Note: the PDK is modified. The flow below ran on ASAP7 with modified .lib files, in which the cells' delays, pin capacitances and power were randomly rescaled. The results are therefore not those of the original ASAP7. The other PDK files (.lef, .gds, wire RC) are unchanged.

--- src/rtl/shift_pkg.sv ---
// Shared constants for the shift sequencer: op-codes, FSM encoding, default width.
package shift_pkg;

    localparam int WIDTH_DEF = 8;

    localparam logic [2:0] OP_HOLD = 3'd0;
    localparam logic [2:0] OP_SLL  = 3'd1;
    localparam logic [2:0] OP_SRL  = 3'd2;
    localparam logic [2:0] OP_SLA  = 3'd3;
    localparam logic [2:0] OP_SRA  = 3'd4;
    localparam logic [2:0] OP_ROL  = 3'd5;
    localparam logic [2:0] OP_ROR  = 3'd6;

    localparam logic [1:0] ST_IDLE  = 2'd0;
    localparam logic [1:0] ST_SHIFT = 2'd1;
    localparam logic [1:0] ST_DONE  = 2'd2;

endpackage

--- src/rtl/shift_step.sv ---
// One 1-bit shift/rotate step; HOLD and the reserved code pass data through.
module shift_step
    import shift_pkg::*;
#(
    parameter int WIDTH = WIDTH_DEF
) (
    input  logic [2:0]       op,
    input  logic [WIDTH-1:0] din,
    output logic [WIDTH-1:0] dout
);

    always_comb begin
        dout = din;
        case (op)
            OP_SLL:  dout = {din[WIDTH-2:0], 1'b0};
            OP_SRL:  dout = {1'b0, din[WIDTH-1:1]};
            // Arithmetic left keeps the sign bit and drops bit WIDTH-2.
            OP_SLA:  dout = {din[WIDTH-1], din[WIDTH-3:0], 1'b0};
            OP_SRA:  dout = {din[WIDTH-1], din[WIDTH-1:1]};
            OP_ROL:  dout = {din[WIDTH-2:0], din[WIDTH-1]};
            OP_ROR:  dout = {din[0], din[WIDTH-1:1]};
            default: dout = din;
        endcase
    end

endmodule

--- src/rtl/shift_sequencer.sv ---
// Command-driven sequencer applying one shift step per cycle, amt times.
//   state | meaning
//   IDLE  | waiting for a command, cmd_ready high
//   SHIFT | stepping shreg once per cycle until cnt reaches 1
//   DONE  | result presented, waiting for res_ready
module shift_sequencer
    import shift_pkg::*;
#(
    parameter int WIDTH = WIDTH_DEF,
    parameter int AMT_W = $clog2(WIDTH)
) (
    input  logic             clk,
    input  logic             rst,
    input  logic             cmd_valid,
    output logic             cmd_ready,
    input  logic [2:0]       cmd_op,
    input  logic [AMT_W-1:0] cmd_amt,
    input  logic [WIDTH-1:0] cmd_data,
    output logic             res_valid,
    input  logic             res_ready,
    output logic [WIDTH-1:0] res_data,
    output logic             busy
);

    logic [1:0]       state;
    logic [WIDTH-1:0] shreg;
    logic [WIDTH-1:0] shreg_nxt;
    logic [AMT_W-1:0] cnt;
    logic [2:0]       op_r;

    shift_step #(.WIDTH(WIDTH)) u_step (
        .op   (op_r),
        .din  (shreg),
        .dout (shreg_nxt)
    );

    always_ff @(posedge clk) begin
        if (!rst) begin
            state <= ST_IDLE;
            shreg <= '0;
            cnt   <= '0;
            op_r  <= '0;
        end else begin
            case (state)
                ST_IDLE: begin
                    if (cmd_valid) begin
                        shreg <= cmd_data;
                        op_r  <= cmd_op;
                        cnt   <= cmd_amt;
                        state <= (cmd_amt == '0) ? ST_DONE : ST_SHIFT;
                    end
                end
                ST_SHIFT: begin
                    shreg <= shreg_nxt;
                    cnt   <= cnt - AMT_W'(1);
                    if (cnt == AMT_W'(1)) begin
                        state <= ST_DONE;
                    end
                end
                ST_DONE: begin
                    if (res_ready) begin
                        state <= ST_IDLE;
                    end
                end
                default: state <= ST_IDLE;
            endcase
        end
    end

    // Ready is gated by rst so nothing is accepted while reset is held.
    assign cmd_ready = rst && (state == ST_IDLE);
    assign res_valid = (state == ST_DONE);
    assign res_data  = res_valid ? shreg : '0;
    assign busy      = (state == ST_SHIFT) || (state == ST_DONE);

endmodule

--- config.mk ---
export PLATFORM = asap7
export DESIGN_NAME = shift_sequencer
export DESIGN_NICKNAME = d
export VERILOG_FILES = /design/src/rtl/shift_pkg.sv /design/src/rtl/shift_step.sv /design/src/rtl/shift_sequencer.sv
export SDC_FILE = /design/constraint.sdc
export NUM_CORES = 1
export LEC_CHECK = 0
export ABC_AREA = 0
export BC_NLDM_LIB_FILES = /design/modified/asap7sc7p5t_AO_RVT_FF_nldm_211120.lib /design/modified/asap7sc7p5t_INVBUF_RVT_FF_nldm_220122.lib /design/modified/asap7sc7p5t_OA_RVT_FF_nldm_211120.lib /design/modified/asap7sc7p5t_SIMPLE_RVT_FF_nldm_211120.lib /design/modified/asap7sc7p5t_SEQ_RVT_FF_nldm_220123.lib
export BUFFER_PORTS_ARGS = -buffer_cell BUFx2_ASAP7_75t_R
export CAP_MARGIN = 20
export CORE_MARGIN = 1.2
export CORE_UTILIZATION = 45
export CORNER = BC
export CTS_CLUSTER_SIZE = 10
export DETAILED_ROUTE_END_ITERATION = 7
export PLACE_DENSITY = 0.69
export SKIP_LAST_GASP = 1
export SYNTH_ARGS = -nofsm -noshare
export SYNTH_HDL_FRONTEND = slang
export SYNTH_SLANG_ARGS = --single-unit
--- constraint.sdc ---
# times in ps, capacitances in fF
create_clock -name clk -period 220 [get_ports clk]
set_input_delay 22 -clock clk [delete_from_list [all_inputs] [get_ports clk]]
set_output_delay 22 -clock clk [all_outputs]
set_load 1 [all_outputs]
--- asap7_excerpts/config.mk ---
# Excerpt of asap7/config.mk
# The design's config.mk overrides what is set with ?=.
export DONT_USE_CELLS          = *x1p*_ASAP7* *xp*_ASAP7*
export DONT_USE_CELLS          += SDF* ICG*
export IO_PLACER_H             ?= M4
export IO_PLACER_V             ?= M5
export PLACE_DENSITY ?= 0.60
export MIN_ROUTING_LAYER       ?= M2
export MIN_CLK_ROUTING_LAYER   ?= M4
export MAX_ROUTING_LAYER       ?= M7
--- asap7_excerpts/tech.lef ---
# Excerpt of asap7/lef/asap7_tech_1x_201209.lef
LAYER M2
  TYPE ROUTING ;
  DIRECTION HORIZONTAL ;
  WIDTH 0.018 ;
  PITCH 0.045 0.036 ;
END M2
LAYER M3
  TYPE ROUTING ;
  DIRECTION VERTICAL ;
  PITCH 0.036 ;
  WIDTH 0.018 ;
END M3
LAYER M4
  TYPE ROUTING ;
  DIRECTION HORIZONTAL ;
  PITCH 0.048 ;
  WIDTH 0.024 ;
END M4
LAYER M5
  TYPE ROUTING ;
  DIRECTION VERTICAL ;
  PITCH 0.048 ;
  WIDTH 0.024 ;
END M5
LAYER M6
  TYPE ROUTING ;
  DIRECTION HORIZONTAL ;
  PITCH 0.064 ;
  WIDTH 0.032 ;
END M6
LAYER M7
  TYPE ROUTING ;
  DIRECTION VERTICAL ;
  PITCH 0.064 ;
  WIDTH 0.032 ;
  TYPE ROUTING ;
  DIRECTION VERTICAL ;
END M7
# Excerpt of asap7/lef/asap7sc7p5t_28_R_1x_220121a.lef
SITE asap7sc7p5t
  CLASS CORE ;
  SIZE 0.054 BY 0.270 ;
END asap7sc7p5t
--- asap7_excerpts/setRC.tcl ---
# Excerpt of asap7/setRC.tcl
# Resistance in kohm and capacitance in fF, per um of wire. Final timing uses extracted values instead.
set_layer_rc -layer M2 -resistance 4.62311E-02 -capacitance 1.84542E-01
set_layer_rc -layer M3 -resistance 3.63251E-02 -capacitance 1.53955E-01
set_layer_rc -layer M4 -resistance 2.03083E-02 -capacitance 1.89434E-01
set_layer_rc -layer M5 -resistance 1.93005E-02 -capacitance 1.71593E-01
set_layer_rc -layer M6 -resistance 1.18619E-02 -capacitance 1.76146E-01
set_layer_rc -layer M7 -resistance 1.25311E-02 -capacitance 1.47030E-01
set_wire_rc -signal -resistance 3.23151E-02 -capacitance 1.73323E-01
set_wire_rc -clock -resistance 5.13971E-02 -capacitance 1.44549E-01
--- asap7_excerpts/modified/cells.lib ---
/* Modified .lib (not the original ASAP7 values) */
/* An excerpt, not the whole library; the values are the modified ones that the flow read. It holds,
   for a selection of cell families, the type with the most instances after synthesis of run 1. It
   also covers part of the worst setup path after synthesis of run 1. Delay tables are given for
   some arcs of that path, cut to the rows and columns near its slews and loads. The other tables
   are samples, cut to their first index points. Units and nominal conditions, the same in each
   file, are given once. Everything else is left out. */
/* /design/modified/asap7sc7p5t_AO_RVT_FF_nldm_211120.lib (modified) */
library (asap7sc7p5t_AO_RVT_FF_nldm_211120) {
  delay_model : table_lookup;
  capacitive_load_unit (1,ff);
  leakage_power_unit : "1pW";
  time_unit : "1ps";
  voltage_unit : "1V";
  nom_voltage : 0.77;
  lu_table_template (delay_template_7x7_x1) {
    variable_1 : input_net_transition;
    variable_2 : total_output_net_capacitance;
  }
  cell (AO21x1_ASAP7_75t_R) {
    area : 0.08748;
    leakage_power () {
      value : 106.62;
    }
    pin (Y) {
      direction : output;
      function : "(A1 * A2) + (B)";
    }
    pin (A1) {
      direction : input;
      capacitance : 0.533207;
    }
    pin (A2) {
      direction : input;
      capacitance : 0.545389;
    }
    pin (B) {
      direction : input;
      capacitance : 0.545638;
    }
  }
  cell (AO31x2_ASAP7_75t_R) {
    area : 0.23328;
    pin (Y) {
      direction : output;
      function : "(A1 * A2 * A3) + (B)";
      timing () {
        related_pin : "A2";
        timing_sense : positive_unate;
        timing_type : combinational;
        cell_fall (delay_template_7x7_x1) {
          index_1 ("5, 10");
          index_2 ("2.88, 5.76");
          values ( \
            "14.6242, 18.0257", \
            "15.6818, 19.0902" \
          );
        }
      }
    }
    pin (A1) {
      direction : input;
      capacitance : 1.06348;
    }
    pin (A2) {
      direction : input;
      capacitance : 0.995596;
    }
    pin (A3) {
      direction : input;
      capacitance : 0.986936;
    }
    pin (B) {
      direction : input;
      capacitance : 0.856535;
    }
  }
}
/* /design/modified/asap7sc7p5t_INVBUF_RVT_FF_nldm_220122.lib (modified) */
library (asap7sc7p5t_INVBUF_RVT_FF_nldm_211120) {
  lu_table_template (delay_template_7x7_x1) {
    variable_1 : input_net_transition;
    variable_2 : total_output_net_capacitance;
  }
  power_lut_template (power_template_7x7_x1) {
    variable_1 : input_transition_time;
    variable_2 : total_output_net_capacitance;
  }
  cell (BUFx2_ASAP7_75t_R) {
    area : 0.0729;
    leakage_power () {
      value : 161.78;
    }
    pin (Y) {
      direction : output;
      function : "A";
      internal_power () {
        related_pin : "A";
        rise_power (power_template_7x7_x1) {
          index_1 ("5, 10, 20");
          index_2 ("1.44, 2.88, 5.76");
          values ( \
            "0.123919, 0.129574, 0.135576", \
            "0.12021, 0.125134, 0.130848", \
            "0.11706, 0.120501, 0.123561" \
          );
        }
      }
    }
    pin (A) {
      direction : input;
      capacitance : 0.55396;
    }
  }
  cell (BUFx3_ASAP7_75t_R) {
    area : 0.08748;
    pin (Y) {
      direction : output;
      function : "A";
      timing () {
        related_pin : "A";
        timing_sense : positive_unate;
        timing_type : combinational;
        cell_rise (delay_template_7x7_x1) {
          index_1 ("5, 10, 20");
          index_2 ("1.44, 2.88");
          values ( \
            "6.61149, 7.5643", \
            "7.48285, 8.42323", \
            "9.02053, 9.97215" \
          );
        }
      }
    }
    pin (A) {
      direction : input;
      capacitance : 0.665772;
    }
  }
  cell (BUFx4f_ASAP7_75t_R) {
    area : 0.11664;
    pin (Y) {
      direction : output;
      function : "A";
      timing () {
        related_pin : "A";
        timing_sense : positive_unate;
        timing_type : combinational;
        cell_fall (delay_template_7x7_x1) {
          index_1 ("10, 20");
          index_2 ("2.88, 5.76, 11.52");
          values ( \
            "8.26802, 9.51775, 11.6653", \
            "10.0125, 11.2372, 13.3933" \
          );
        }
      }
    }
    pin (A) {
      direction : input;
      capacitance : 1.04635;
    }
  }
  cell (INVx1_ASAP7_75t_R) {
    area : 0.04374;
    leakage_power () {
      value : 30.3331;
    }
    pin (Y) {
      direction : output;
      function : "!A";
      timing () {
        related_pin : "A";
        timing_sense : negative_unate;
        timing_type : combinational;
        cell_rise (delay_template_7x7_x1) {
          index_1 ("5, 10");
          index_2 ("0.72, 1.44");
          values ( \
            "5.50842, 7.60293", \
            "7.07598, 9.38648" \
          );
        }
      }
    }
    pin (A) {
      direction : input;
      capacitance : 0.574321;
    }
  }
}
/* /design/modified/asap7sc7p5t_OA_RVT_FF_nldm_211120.lib (modified) */
library (asap7sc7p5t_OA_RVT_FF_nldm_211120) {
  lu_table_template (delay_template_7x7_x1) {
    variable_1 : input_net_transition;
    variable_2 : total_output_net_capacitance;
  }
  cell (OA211x2_ASAP7_75t_R) {
    area : 0.11664;
    leakage_power () {
      value : 146.127;
    }
    pin (Y) {
      direction : output;
      function : "(A1 * B * C) + (A2 * B * C)";
      timing () {
        related_pin : "A1";
        timing_sense : positive_unate;
        timing_type : combinational;
        cell_rise (delay_template_7x7_x1) {
          index_1 ("20, 40");
          index_2 ("1.44, 2.88, 5.76");
          values ( \
            "22.5716, 25.3139, 29.8921", \
            "26.8813, 29.6617, 34.2945" \
          );
        }
      }
    }
    pin (A1) {
      direction : input;
      capacitance : 0.465403;
    }
    pin (A2) {
      direction : input;
      capacitance : 0.49056;
    }
    pin (B) {
      direction : input;
      capacitance : 0.375835;
    }
    pin (C) {
      direction : input;
      capacitance : 0.384644;
    }
  }
}
/* /design/modified/asap7sc7p5t_SIMPLE_RVT_FF_nldm_211120.lib (modified) */
library (asap7sc7p5t_SIMPLE_RVT_FF_nldm_250407) {
  lu_table_template (delay_template_7x7) {
    variable_1 : input_net_transition;
    variable_2 : total_output_net_capacitance;
  }
  power_lut_template (power_template_7x7) {
    variable_1 : input_transition_time;
    variable_2 : total_output_net_capacitance;
  }
  cell (AND3x1_ASAP7_75t_R) {
    area : 0.08748;
    cell_leakage_power : 128.32;
    leakage_power () {
      value : 128.32;
    }
    pin (Y) {
      direction : output;
      function : "(A * B * C)";
      timing () {
        related_pin : "A";
        timing_sense : positive_unate;
        timing_type : combinational;
        cell_rise (delay_template_7x7) {
          index_1 ("5, 10, 20");
          index_2 ("0.72, 1.44, 2.88");
          values ( \
            "9.4603, 10.9978, 13.6233", \
            "10.2145, 11.7435, 14.3648", \
            "11.7095, 13.2465, 15.8761" \
          );
        }
      }
      internal_power () {
        related_pin : "C";
        rise_power (power_template_7x7) {
          index_1 ("5, 10");
          index_2 ("0.72, 1.44, 2.88");
          values ( \
            "0.195548, 0.200858, 0.207266", \
            "0.189781, 0.195035, 0.201463" \
          );
        }
      }
    }
    pin (A) {
      direction : input;
      capacitance : 0.561857;
    }
    pin (B) {
      direction : input;
      capacitance : 0.526704;
    }
    pin (C) {
      direction : input;
      capacitance : 0.555059;
    }
  }
  cell (NAND2x1_ASAP7_75t_R) {
    area : 0.08748;
    cell_leakage_power : 120.488;
    leakage_power () {
      value : 120.488;
    }
    pin (Y) {
      direction : output;
      function : "(!A) + (!B)";
      timing () {
        related_pin : "B";
        timing_sense : negative_unate;
        timing_type : combinational;
        cell_rise (delay_template_7x7) {
          index_1 ("10, 20");
          index_2 ("2.88, 5.76, 11.52");
          values ( \
            "12.0845, 18.8177, 32.0642", \
            "15.0204, 21.766, 35.0606" \
          );
        }
      }
    }
    pin (A) {
      direction : input;
      capacitance : 0.766076;
    }
    pin (B) {
      direction : input;
      capacitance : 0.76719;
    }
  }
  cell (NOR2x1_ASAP7_75t_R) {
    area : 0.08748;
    cell_leakage_power : 56.4237;
    leakage_power () {
      value : 56.4237;
    }
    pin (Y) {
      direction : output;
      function : "(!A * !B)";
      timing () {
        related_pin : "A";
        timing_sense : negative_unate;
        timing_type : combinational;
        cell_rise (delay_template_7x7) {
          index_1 ("5, 10");
          index_2 ("0.72, 1.44");
          values ( \
            "5.69748, 7.28375", \
            "6.72087, 8.35777" \
          );
        }
      }
    }
    pin (A) {
      direction : input;
      capacitance : 0.762608;
    }
    pin (B) {
      direction : input;
      capacitance : 0.772933;
    }
  }
  cell (OR3x1_ASAP7_75t_R) {
    area : 0.08748;
    cell_leakage_power : 104.842;
    leakage_power () {
      value : 104.842;
    }
    pin (Y) {
      direction : output;
      function : "(A) + (B) + (C)";
      timing () {
        related_pin : "C";
        timing_sense : positive_unate;
        timing_type : combinational;
        cell_fall (delay_template_7x7) {
          index_1 ("5, 10");
          index_2 ("0.72, 1.44");
          values ( \
            "14.0212, 15.8438", \
            "14.6491, 16.471" \
          );
        }
      }
    }
    pin (A) {
      direction : input;
      capacitance : 0.653695;
    }
    pin (B) {
      direction : input;
      capacitance : 0.613187;
    }
    pin (C) {
      direction : input;
      capacitance : 0.646268;
    }
  }
  cell (XOR2x2_ASAP7_75t_R) {
    area : 0.16038;
    cell_leakage_power : 170.338;
    leakage_power () {
      value : 170.338;
    }
    pin (Y) {
      direction : output;
      function : "(A * !B) + (!A * B)";
      timing () {
        related_pin : "A";
        timing_sense : non_unate;
        timing_type : combinational;
        cell_rise (delay_template_7x7) {
          index_1 ("5, 10");
          index_2 ("1.44, 2.88");
          values ( \
            "15.7255, 17.4855", \
            "16.7244, 18.4872" \
          );
        }
      }
    }
    pin (A) {
      direction : input;
      capacitance : 0.936076;
    }
    pin (B) {
      direction : input;
      capacitance : 1.01684;
    }
  }
}
/* /design/modified/asap7sc7p5t_SEQ_RVT_FF_nldm_220123.lib (modified) */
library (asap7sc7p5t_SEQ_RVT_FF_nldm_220123) {
  lu_table_template (delay_template_7x7) {
    variable_1 : input_net_transition;
    variable_2 : total_output_net_capacitance;
  }
  power_lut_template (passive_power_template_7x1) {
    variable_1 : input_transition_time;
  }
  cell (DFFHQNx1_ASAP7_75t_R) {
    area : 0.2916;
    leakage_power () {
      value : 156.726;
    }
    pin (QN) {
      direction : output;
      function : "IQN";
      timing () {
        related_pin : "CLK";
        timing_sense : non_unate;
        timing_type : rising_edge;
        cell_fall (delay_template_7x7) {
          index_1 ("5, 10, 20");
          index_2 ("0.72, 1.44, 2.88");
          values ( \
            "29.9655, 33.2838, 38.6559", \
            "31.3838, 34.7049, 40.0784", \
            "33.9087, 37.2308, 42.5986" \
          );
        }
      }
    }
    pin (CLK) {
      direction : input;
      capacitance : 0.485469;
      internal_power () {
        when : "(!D * !QN)";
        fall_power (passive_power_template_7x1) {
          index_1 ("5, 10, 20");
          values ( \
            "0.364969, 0.362023, 0.359401" \
          );
        }
      }
    }
    pin (D) {
      direction : input;
      capacitance : 0.577855;
    }
    ff (IQN,IQNN) {
      clocked_on : "CLK";
      next_state : "!D";
    }
  }
}
# results with the modified .lib
---- The excerpt's cells in the synthesized netlist of run 1 ----
instances and area
  library cell      number  area (µm²)
  BUFx2             23      1.677
  AND3x1            18      1.575
  INVx1             17      0.744
  DFFHQNx1          16      4.666
  AO21x1            12      1.050
  NAND2x1           12      1.050
  OA211x2           10      1.166
  OR3x1             8       0.700
  BUFx3             3       0.262
  NOR2x1            3       0.262
  BUFx4f            2       0.233
  AO31x2            1       0.233
  XOR2x2            1       0.160
  other types (13)  41      4.578
  total             167     18.356

---- Slew, load and delay along the worst setup path after synthesis of run 1 ----
OpenSTA, ideal clock, no wires.
launch
  kind .................................... flip-flop to flip-flop
  launch clock arrival .................... 0.0 ps
arc by arc
  library cell  timing arc  edges         slew at the input (ps)  load capacitance (fF)  arc delay (ps)  arrival at the output (ps)
  DFFHQNx1      CLK to QN   rise to fall  0.0                     1.05                   30.0            30.0
  BUFx4f        A to Y      fall to fall  13.9                    5.16                   9.9             40.0
  OR3x1         C to Y      fall to fall  5.6                     0.99                   14.8            54.8
  AO31x2        A2 to Y     fall to fall  7.0                     4.44                   16.9            71.7
  NAND2x1       B to Y      fall to rise  12.6                    3.15                   13.5            85.1
  OA211x2       A1 to Y     rise to rise  20.9                    0.67                   21.3            106.4
  BUFx3         A to Y      rise to rise  7.6                     0.58                   6.5             112.9
end of the path
  data arrival time ....................... 112.9 ps
  required time ........................... 206.4 ps
  setup slack ............................. 93.5 ps

# results with the modified .lib
==> results of run 1 <==
worst max-delay path by stage:
stage	endpoint	slack, ps	depth (start not counted)
floorplan	shreg[0]$_SDFFE_PN0P_	93	6
global placement	shreg[6]$_SDFFE_PN0P_	73	4
detailed placement	shreg[0]$_SDFFE_PN0P_	71	4
CTS	res_valid	60	5
global route	res_valid	51	5
finish	res_valid	58	5
power groups by stage:
stage	Combinational [mW]	Sequential, mW	Clock [mW]
after floorplan	0.179	0.0881	0
after global placement	0.181	0.0955	0
after global routing	0.194	0.0960	0.0606
after detailed placement	0.183	0.0963	0
after CTS	0.183	0.0946	0.0577
final	0.184	0.0945	0.0564
state kept, by name, summed over array words and instances (netlist names):
register / cells
shreg: 8
cnt: 3
op_r: 3
state: 2
area by class of cell:
type,count,area [µm²]
multi-input combinational,105,10.7
timing repair buffer,32,2.39
inverter,18,0.816
clock buffer,4,0.394
tap,46,1.34
sequential,16,4.67
fill,229,18.9
tightest hold or removal path: stages:
cell	delay [ps]
BUFx2	8
OAI21x1	8
AOI211x1	7
layout by cell type (no fill, tap or decap), drive strengths merged, types with 2 or more instances in the layout:
cell,synthesis,layout
AND5,2,2
AO221,2,2
INV,18,18
OR3,8,8
AND3,18,18
AND2,5,5
OA21,7,7
OA211,10,10
BUF,28,36
AO32,7,7
NOR2,3,3
AO21,12,12
DFFHQN,16,16
AND4,5,5
NAND2,12,12
AOI21,5,5
OAI21,3,3
cells by family after synthesis:
group,after synthesis,share of synthesized area
AOI/OAI and AO/OA,49,0.301
xor gates and xnor gates,1,0.00874
buffers and inverters,46,0.163
DFF,16,0.254
and+or+nand+nor,55,0.273
routing by layer:
layer / global-route usage / vias to the layer above
M7: 0 / -
M6: 0 / 0
M5: 0.0200 / 0
M4: 0.0208 / 14
M3: 0.120 / 76
M2: 0.117 / 778
M1: - / 595
==> results.sh, run 1 <==
export IMPL_crit_start="state[1]$_SDFFE_PN0P_"
export IMPL_clock_root_buffer="BUFx2"
export IMPL_core_area_um2=39.2
export IMPL_postCtsSetupRepairBufs=0
export IMPL_rsz0062_at_grt="false"
export IMPL_cts_tree="built"
export IMPL_max_stage_delay_ps=33
export IMPL_fin_area_um2=20.3
export IMPL_required_ps=198
export IMPL_track_usage=0.0575
export IMPL_path_common_cell="INVx1"
export IMPL_fin_skew_ps=1.26
export IMPL_leakagePower_nw=17.4
export IMPL_grt_max_degree=30
export IMPL_synth_most_common_cell="BUFx2"
export IMPL_synth_seq_cells=16
export IMPL_ys_seq_area_frac=0.254
export IMPL_netSwitchingFraction=0.499
export IMPL_clk_pin_slew_ps=12
export IMPL_path_class="reg2out"
export IMPL_post_route_drc_count=0
export IMPL_path_delay_family="buffers and inverters"
export IMPL_grt_pass1_wl_um=586
export IMPL_grt_overflow_total=0
export IMPL_layout_setup_ws_ps=57.8
export IMPL_hold_viol_final=0
export IMPL_clock_latency_ps=18
export IMPL_wl_m2_um=135
export IMPL_drt_iter0_markers=58
export IMPL_cpMaxStageDelayCell="DFFHQNx1"
export IMPL_preCtsSetupSlack_ps=70.6
export IMPL_dp_cells=217
export IMPL_seqPwrFrac=0.282
export IMPL_dpl_cell_area_um2=19.9
export IMPL_cts_max_path_buffers=2
export IMPL_avgSynthCellArea_um2=0.110
export IMPL_drv_cap=0
export IMPL_hold_ws_ps=16.6
export IMPL_yosysTopAreaCellShare=0.254
export IMPL_clock_sinks=16
export IMPL_power_frac_comb=0.549
export IMPL_path_cells="BUFx3 -> INVx1 -> NAND2x1 -> INVx1 -> BUFx2"
export IMPL_min_period_over_period=0.737
export IMPL_diodes=0
export IMPL_boundaryPins=29
export IMPL_synth_common_cells="BUFx2 (23), AND3x1 (18), INVx1 (17), DFFHQNx1 (16)"
export IMPL_hold_path_class="in2reg"
export IMPL_syn2layout_area_growth_pct=10.6
export IMPL_rrSetupSlack_ps=74
export IMPL_rows=23
export IMPL_numCtsBuffers=3
export IMPL_wl_per_cell_um=1.66
export IMPL_tightest_slew_ps=64.3
export IMPL_nNetsFinal=194
export IMPL_wl_m3_um=183
export IMPL_ys_warn_count=1
export IMPL_path_max_fanout=29
export IMPL_m4_length_um=35
export IMPL_die_w_um=8.79
export IMPL_r2r_end="shreg[6]$_SDFFE_PN0P_"
export IMPL_htreeDepth=1
export IMPL_cellPowerDensity_mw_per_mm2=16500
export IMPL_cp_end_kind="primary output"
export IMPL_hold_start="cmd_valid"
export IMPL_die_y_um=8.79
export IMPL_slew_viol_final=0
export IMPL_ys_top_cells_by_area="DFFHQNx1 (25%), BUFx2 (9.1%), AND3x1 (8.6%)"
export IMPL_hpwlAfterDp_um=276
export IMPL_fmax_mhz=6160
export IMPL_peakVddDrop_mv=3.46
export IMPL_post_route_util=0.518
export IMPL_synth_cell_types=26
export IMPL_io_buffers=28
export IMPL_totalPowerFinal_mw=0.335
export IMPL_synth_nets=185
export IMPL_initial_core_util=0.468
export IMPL_dieArea_um2=77.2
export IMPL_synthFlopType="DFFHQNx1"
export IMPL_drt_total_wl_um=367
export IMPL_top_layer="M5"
export IMPL_pwr_share_clk=0.168
export IMPL_gp_congestion=0.483
export IMPL_synthCells=167
export IMPL_first_global_vias=1388
export IMPL_dr_pass1_iters=3
export IMPL_via_count=1463
export IMPL_cts_resized_gates=0
export IMPL_whs_path_depth=3
export IMPL_finalSetupTns_ps=0
export IMPL_ys_async_sr_fraction=0
export IMPL_r2r_start="op_r[0]$_SDFFE_PN0P_"
export IMPL_yosys_area_top_type="DFFHQNx1"
export IMPL_r2r_worst_path_cells=4
export IMPL_relSlewSlack=0.799
export IMPL_setup_viol=0
export IMPL_power_net_switching_mw=0.167
export IMPL_layout_drive_gt1_share=0.360
export IMPL_layout_cells_non_filler=221
export IMPL_crit_buf_inv=4
export IMPL_ctsHoldBuffers=0
export IMPL_fin_crit_ps=162
export IMPL_start_kind="flop"
export IMPL_viasPerCell=6.62
export IMPL_ant_nets=0
export IMPL_min_to="state[1]$_SDFFE_PN0P_"
export IMPL_cellInternalPower_mw=0.168
export IMPL_status="finished, final reports clean"
export IMPL_worstPathArrival_ps=140
export IMPL_synth_cell_area_um2=18.4
No activity file was read; power rests on OpenSTA's default activity.
==> inputs of run 2 (changes only) <==
- ABC_AREA: 0 -> 1
- PLACE_DENSITY: 0.69 -> 0.68
- clock period: 220 -> 160 ps (I/O delays scaled with it)
# results with the modified .lib
==> run 2 against run 1 <==
Sequential share of layout area shrank 2.3 points. Worst setup slack lost 31 ps. Clock skew grew 0.15 ps. Global-route usage grew 0.56 points. Core utilization grew 4.8 points. Total power grew 93%. Register-to-register slack lost 47 ps. Clock power grew 40%. Via count shrank 1.6%. Worst hold slack lost 7.1 ps. Critical path type is now reg2reg. Critical endpoint is now shreg[5]$_SDFFE_PN0P_. Largest cell class unchanged. Largest power group unchanged. Highest routed layer unchanged.
==> results.sh, run 2 <==
export IMPL_wl_per_cell_um=1.52
export IMPL_totalPowerFinal_mw=0.645
export IMPL_cts_tree="built"
export IMPL_status="finished, final reports clean"
export IMPL_synth_seq_cells=16
export IMPL_yosys_area_top_type="DFFHQNx1"
export IMPL_layout_commonest_cell="BUFx2"
export IMPL_ys_top_cells_by_area="DFFHQNx1 (25%), NOR2x1 (13%), AOI21x1 (10%)"
export IMPL_drt_total_wl_um=376
export IMPL_synthCells=172
export IMPL_numCtsBuffers=3
export IMPL_hold_path_class="in2reg"
export IMPL_m4_length_um=22
export IMPL_min_period_over_period=0.831
export IMPL_fin_skew_ps=1.41
export IMPL_largest_reg_flops=8
export IMPL_post_route_drc_count=0
export IMPL_peakVddDrop_mv=8.55
export IMPL_ant_nets=0
export IMPL_clock_root_buffer="BUFx2"
export IMPL_die_y_um=8.90
export IMPL_core_area_um2=39.9
export IMPL_grt_max_degree=15
export IMPL_first_global_vias=1491
export IMPL_worstPathArrival_ps=145
export IMPL_synthFlopType="DFFHQNx1"
export IMPL_die_w_um=8.90
export IMPL_grt_overflow_total=0
export IMPL_synth_nets=190
export IMPL_clk_pin_slew_ps=12
export IMPL_rows=23
export IMPL_synth_common_cells="NOR2x1 (29), INVx1 (20), AND3x1 (17), AOI21x1 (17), DFFHQNx1 (16)"
export IMPL_drv_cap=0
export IMPL_hpwlAfterDp_um=310
export IMPL_grt_pass1_wl_um=645
export IMPL_boundaryPins=29
export IMPL_layout_drive_gt1_share=0.312
export IMPL_clock_sinks=16
export IMPL_initial_core_util=0.476
export IMPL_slew_viol_final=0
export IMPL_synth_cell_types=21
export IMPL_ys_warn_count=1
export IMPL_wl_m2_um=141
export IMPL_tightest_slew_ps=39.3
export IMPL_synth_most_common_cell="NOR2x1"
export IMPL_htreeDepth=1
export IMPL_ys_seq_area_frac=0.246
export IMPL_regMostFlops="shreg"
export IMPL_finalSetupTns_ps=0
export IMPL_io_buffers=28
export IMPL_path_class="reg2reg"
export IMPL_leakagePower_nw=19.3
export IMPL_hold_viol_final=0
export IMPL_avgSynthCellArea_um2=0.110
export IMPL_cts_max_path_buffers=2
export IMPL_path_max_fanout=10
export IMPL_nNetsFinal=221
export IMPL_synth_cell_area_um2=19.0
export IMPL_top_layer="M5"
export IMPL_setup_viol=0
export IMPL_cellPowerDensity_mw_per_mm2=28600
export IMPL_drt_iter0_markers=29
export IMPL_dp_cells=244
export IMPL_dieArea_um2=79.2
export IMPL_ctsHoldBuffers=0
export IMPL_fillCellCount=251
export IMPL_relSlewSlack=0.877
export IMPL_rsz0062_at_grt="false"
export IMPL_gp_congestion=0.477
export IMPL_track_usage=0.0631
export IMPL_required_ps=172
export IMPL_layout_cells_non_filler=248
export IMPL_wl_m3_um=199
export IMPL_cp_end_kind="flop"
export IMPL_fmax_mhz=7520
export IMPL_via_count=1440
export IMPL_cts_resized_gates=0
export IMPL_start_kind="flop"
export IMPL_ys_async_sr_fraction=0
export IMPL_rrSetupSlack_ps=27
export IMPL_yosysTopAreaCellShare=0.246
export IMPL_reg_top3="shreg x8, cnt x3, op_r x3"
export IMPL_dr_pass1_iters=2
export IMPL_viasPerCell=5.81
export IMPL_clock_latency_ps=18
export IMPL_syn2layout_area_growth_pct=18.9
export IMPL_diodes=0
export IMPL_postCtsSetupRepairBufs=0
export IMPL_fin_crit_ps=133
export IMPL_mostFrequentLayoutCells="BUFx2 (31), NOR2x1 (29), INVx1 (20)"
[run 2: cell count changes after synthesis, sizes merged, moves of 5 or more]
| cell | previous run | this run |
|---|---|---|
| BUF | 28 | 9 |
| AO21 | 12 | 7 |
| NOR2 | 3 | 34 |
| AOI21 | 5 | 17 |
| OA211 | 10 | 2 |
| OA21 | 7 | 2 |
| AND4 | 5 | 0 |
| AO32 | 7 | 0 |
| OR3 | 8 | 2 |
| OAI21 | 3 | 11 |
| AND2 | 5 | 11 |
| INV | 18 | 23 |
[run 2: metal layers]
layer  track usage  vias up
M1               -      609
M2           0.120      771
M6               0        0
M4          0.0200       16
M3           0.143       44
M5          0.0208        0
M7               0        -
[run 2: power breakdown]
group	leakage [nW]	switching (mW)	internal, mW
logic	16.1	0.286	0.137
clock network	0.526	0.0492	0.0295
registers	2.68	0.0282	0.115
total	19.3	0.363	0.282
[run 2: stage by stage]
step | hold slack [ps] | util | setup WS (ps) | area, µm²
global placement | 30.4 | 0.556 | 29.1 | 22.2
detailed placement | 30.5 | 0.556 | 25.1 | 22.2
CTS | 9.58 | 0.566 | 29.4 | 22.6
global route | 9.43 | 0.566 | 23.1 | 22.6
finish | 9.51 | 0.566 | 27.0 | 22.6
floorplan | 15.5 | - | 21.6 | 19.0
[run 2: path summary, 6_finish.rpt]
kind                                end  cells past startpoint             startpoint
setup / recovery  shreg[5]$_SDFFE_PN0P_                      8   op_r[1]$_SDFFE_PN0P_
hold / removal     op_r[2]$_SDFFE_PN0P_                      2                    rst
setup reg to reg  shreg[5]$_SDFFE_PN0P_                      8   op_r[1]$_SDFFE_PN0P_
hold reg to reg   shreg[7]$_SDFFE_PN0P_                      3  shreg[7]$_SDFFE_PN0P_
[run 2: worst max-delay path, stage by stage, from the launching register on]
cell	delay (ps)
DFFHQNx1	47
INVx1	19
NOR2x1	8
NOR2x1	8
AOI21x1	7
BUFx3	12
INVx4	9
NOR2x1	8
NOR2x2	6
[run 2: layout make-up]
type	count	area [µm²]	share of cell area
Timing Repair Buffer	35	2.65	0.117
Clock buffer	4	0.394	0.0174
Inverter	23	1.11	0.0491
Multi-Input combinational cell	124	12.4	0.550
Sequential cell	16	4.67	0.207
Tap cell	46	1.34	0.0594
[run 2: logic make-up (layout without fill, tap and decap cells)]
group	Yosys count	after routing	synth area share
AND/OR/NAND/NOR	84	84	0.417
AO/OA/AOI/OAI	40	40	0.236
flip-flops	16	16	0.246
buffers and inverters	32	62	0.101
==> inputs of run 3 (changes only) <==
- ABC_AREA: 1 -> 0
- PLACE_DENSITY: 0.68 -> 0.71
- clock period: 160 -> 120 ps (I/O delays scaled with it)
# results with the modified .lib
==> run 3 against run 2 <==
Global-route usage fell by 0.085 points. Non-clock buffer count increased by 21. Final cell count decreased by 1.2%. Core utilization increased by 1.9 points. Maximum frequency up 12%. Combinational power is 1% higher. Count of clock-buffer cells in the layout is the same. Sequential cell count is the same. Sequential share of layout area down 0.32 points. Routed wire length grew 4.0%. Final area rose by 1.5%.
==> results.sh, run 3 (synthesis results as in run 1) <==
export IMPL_status="finished, final reports clean"
export IMPL_path_max_fanout=8
export IMPL_grt_overflow_total=0
export IMPL_drt_total_wl_um=391
export IMPL_die_y_um=8.79
export IMPL_clk_pin_slew_ps=12
export IMPL_clock_latency_ps=18
export IMPL_fin_skew_ps=1.45
export IMPL_min_period_over_period=0.992
export IMPL_path_class="reg2reg"
export IMPL_first_global_vias=1482
export IMPL_layout_commonest_cell="BUFx2"
export IMPL_totalPowerFinal_mw=0.693
export IMPL_drv_cap=0
export IMPL_hold_start="cmd_valid"
export IMPL_multi_input_area_um2=10.9
export IMPL_ant_nets=0
export IMPL_clock_root_buffer="BUFx2"
export IMPL_grt_max_degree=24
export IMPL_leakagePower_nw=23.3
export IMPL_worstPathArrival_ps=131
export IMPL_core_area_um2=39.2
export IMPL_wl_per_cell_um=1.60
export IMPL_seqCellArea_um2=4.67
export IMPL_syn2layout_area_growth_pct=24.9
export IMPL_rrSetupSlack_ps=1
export IMPL_mostFrequentLayoutCells="BUFx2 (30), BUFx3 (24), AND3x1 (18)"
export IMPL_nNetsFinal=218
export IMPL_r2r_start="state[0]$_SDFFE_PN0P_"
export IMPL_cpMaxStageDelayCell="DFFHQNx1"
export IMPL_r2r_end="shreg[6]$_SDFFE_PN0P_"
export IMPL_hold_ws_ps=6.71
export IMPL_cts_tree="built"
export IMPL_track_usage=0.0623
export IMPL_largest_reg_flops=8
export IMPL_initial_core_util=0.468
export IMPL_crit_buf_inv=1
export IMPL_regMostFlops="shreg"
export IMPL_path_cells="BUFx3 -> AND2x4 -> AO31x2 -> AO21x1 -> OA211x2"
export IMPL_cts_max_path_buffers=2
export IMPL_via_count=1558
export IMPL_gp_congestion=0.482
export IMPL_fmax_mhz=8400
export IMPL_io_buffers=28
export IMPL_dpl_cell_area_um2=21.5
export IMPL_start_kind="flop"
export IMPL_whs_path_depth=3
export IMPL_reg_top3="shreg x8, cnt x3, op_r x3"
export IMPL_hpwlAfterDp_um=299
export IMPL_required_ps=132
export IMPL_cellPowerDensity_mw_per_mm2=30200
export IMPL_diodes=0
export IMPL_fillCellCount=227
export IMPL_r2r_worst_path_cells=5
export IMPL_rsz0062_at_grt="true"
export IMPL_min_to="state[1]$_SDFFE_PN0P_"
export IMPL_post_route_drc_count=0
export IMPL_rows=23
export IMPL_tightest_slew_ps=32.8
export IMPL_viasPerCell=6.36
export IMPL_relSlewSlack=0.897
export IMPL_boundaryPins=29
export IMPL_path_delay_family="compound AO/OA/AOI/OAI gates"
export IMPL_ctsHoldBuffers=0
export IMPL_max_stage_delay_ps=42
export IMPL_cp_end_kind="flop"
export IMPL_fin_crit_ps=119
export IMPL_slew_viol_final=0
export IMPL_numCtsBuffers=3
export IMPL_die_w_um=8.79
export IMPL_setup_viol=0
export IMPL_hold_path_class="in2reg"
export IMPL_peakVddDrop_mv=7.78
export IMPL_dr_pass1_iters=3
export IMPL_htreeDepth=1
export IMPL_clock_sinks=16
export IMPL_hold_viol_final=0
export IMPL_fin_area_um2=22.9
export IMPL_layout_drive_gt1_share=0.457
export IMPL_dieArea_um2=77.2
export IMPL_drt_iter0_markers=48
export IMPL_grt_pass1_wl_um=631
run 3: worst min-delay path, stage by stage:
cell,delay (ps)
BUFx2,8
OAI21x1,8
AOI211x1,6
run 3: power by group:
part | leakage (nW) | switching, mW | internal, mW
combinational | 20.1 | 0.244 | 0.184
clock | 0.526 | 0.0659 | 0.0393
sequential | 2.69 | 0.0230 | 0.137
total | 23.3 | 0.333 | 0.360
run 3: worst max-delay path by stage:
stage	slack (ps)	endpoint	cells after the start	from
2_1_floorplan	-6	shreg[7]$_SDFFE_PN0P_	5	state[0]$_SDFFE_PN0P_
3_3_place_gp	-3	shreg[0]$_SDFFE_PN0P_	5	state[0]$_SDFFE_PN0P_
3_5_place_dp	-5	shreg[7]$_SDFFE_PN0P_	4	state[0]$_SDFFE_PN0P_
4_1_cts	0.05	busy	6	state[0]$_SDFFE_PN0P_
5_1_grt	-2	shreg[6]$_SDFFE_PN0P_	5	state[0]$_SDFFE_PN0P_
6_report	1	shreg[6]$_SDFFE_PN0P_	5	state[0]$_SDFFE_PN0P_
run 3: timing repair:
action | 4_1_cts | 5_1_grt
setup endpoints to repair | 3 | 19
pin swaps | 1 | 5
gates resized for setup | 2 | 5
setup buffers | 1 | 8
run 3: per-layer routing:
layer | GRT usage | share of wire | vias up | wire [µm]
M4 | 0.0192 | 0.087 | 15 | 34
M5 | 0.0222 | 0.036 | 0 | 14
M2 | 0.127 | 0.36 | 821 | 139
M7 | 0 | 0 | - | 0
M1 | - | - | 643 | -
M6 | 0 | 0 | 0 | 0
M3 | 0.133 | 0.52 | 79 | 202
run 3: area by class of cell:
class | instances | share of cell area
well taps | 46 | 0.0585
flip-flops and latches | 16 | 0.203
multi-input cells | 105 | 0.477
clock buffers | 4 | 0.0172
repair buffers | 56 | 0.208
inverters | 18 | 0.0362
run 3: metrics by stage:
stage / utilization / std cells / setup slack [ps] / setup TNS (ps)
after floorplan: - / 167 / -5.84 / -30.1
after global placement: 0.547 / 232 / -3.22 / -15.4
after detailed placement: 0.547 / 232 / -4.71 / -24.9
after CTS: 0.562 / 237 / 0.0486 / 0
after global routing: 0.585 / 245 / -1.74 / -9.11
final: 0.585 / 245 / 1.02 / 0
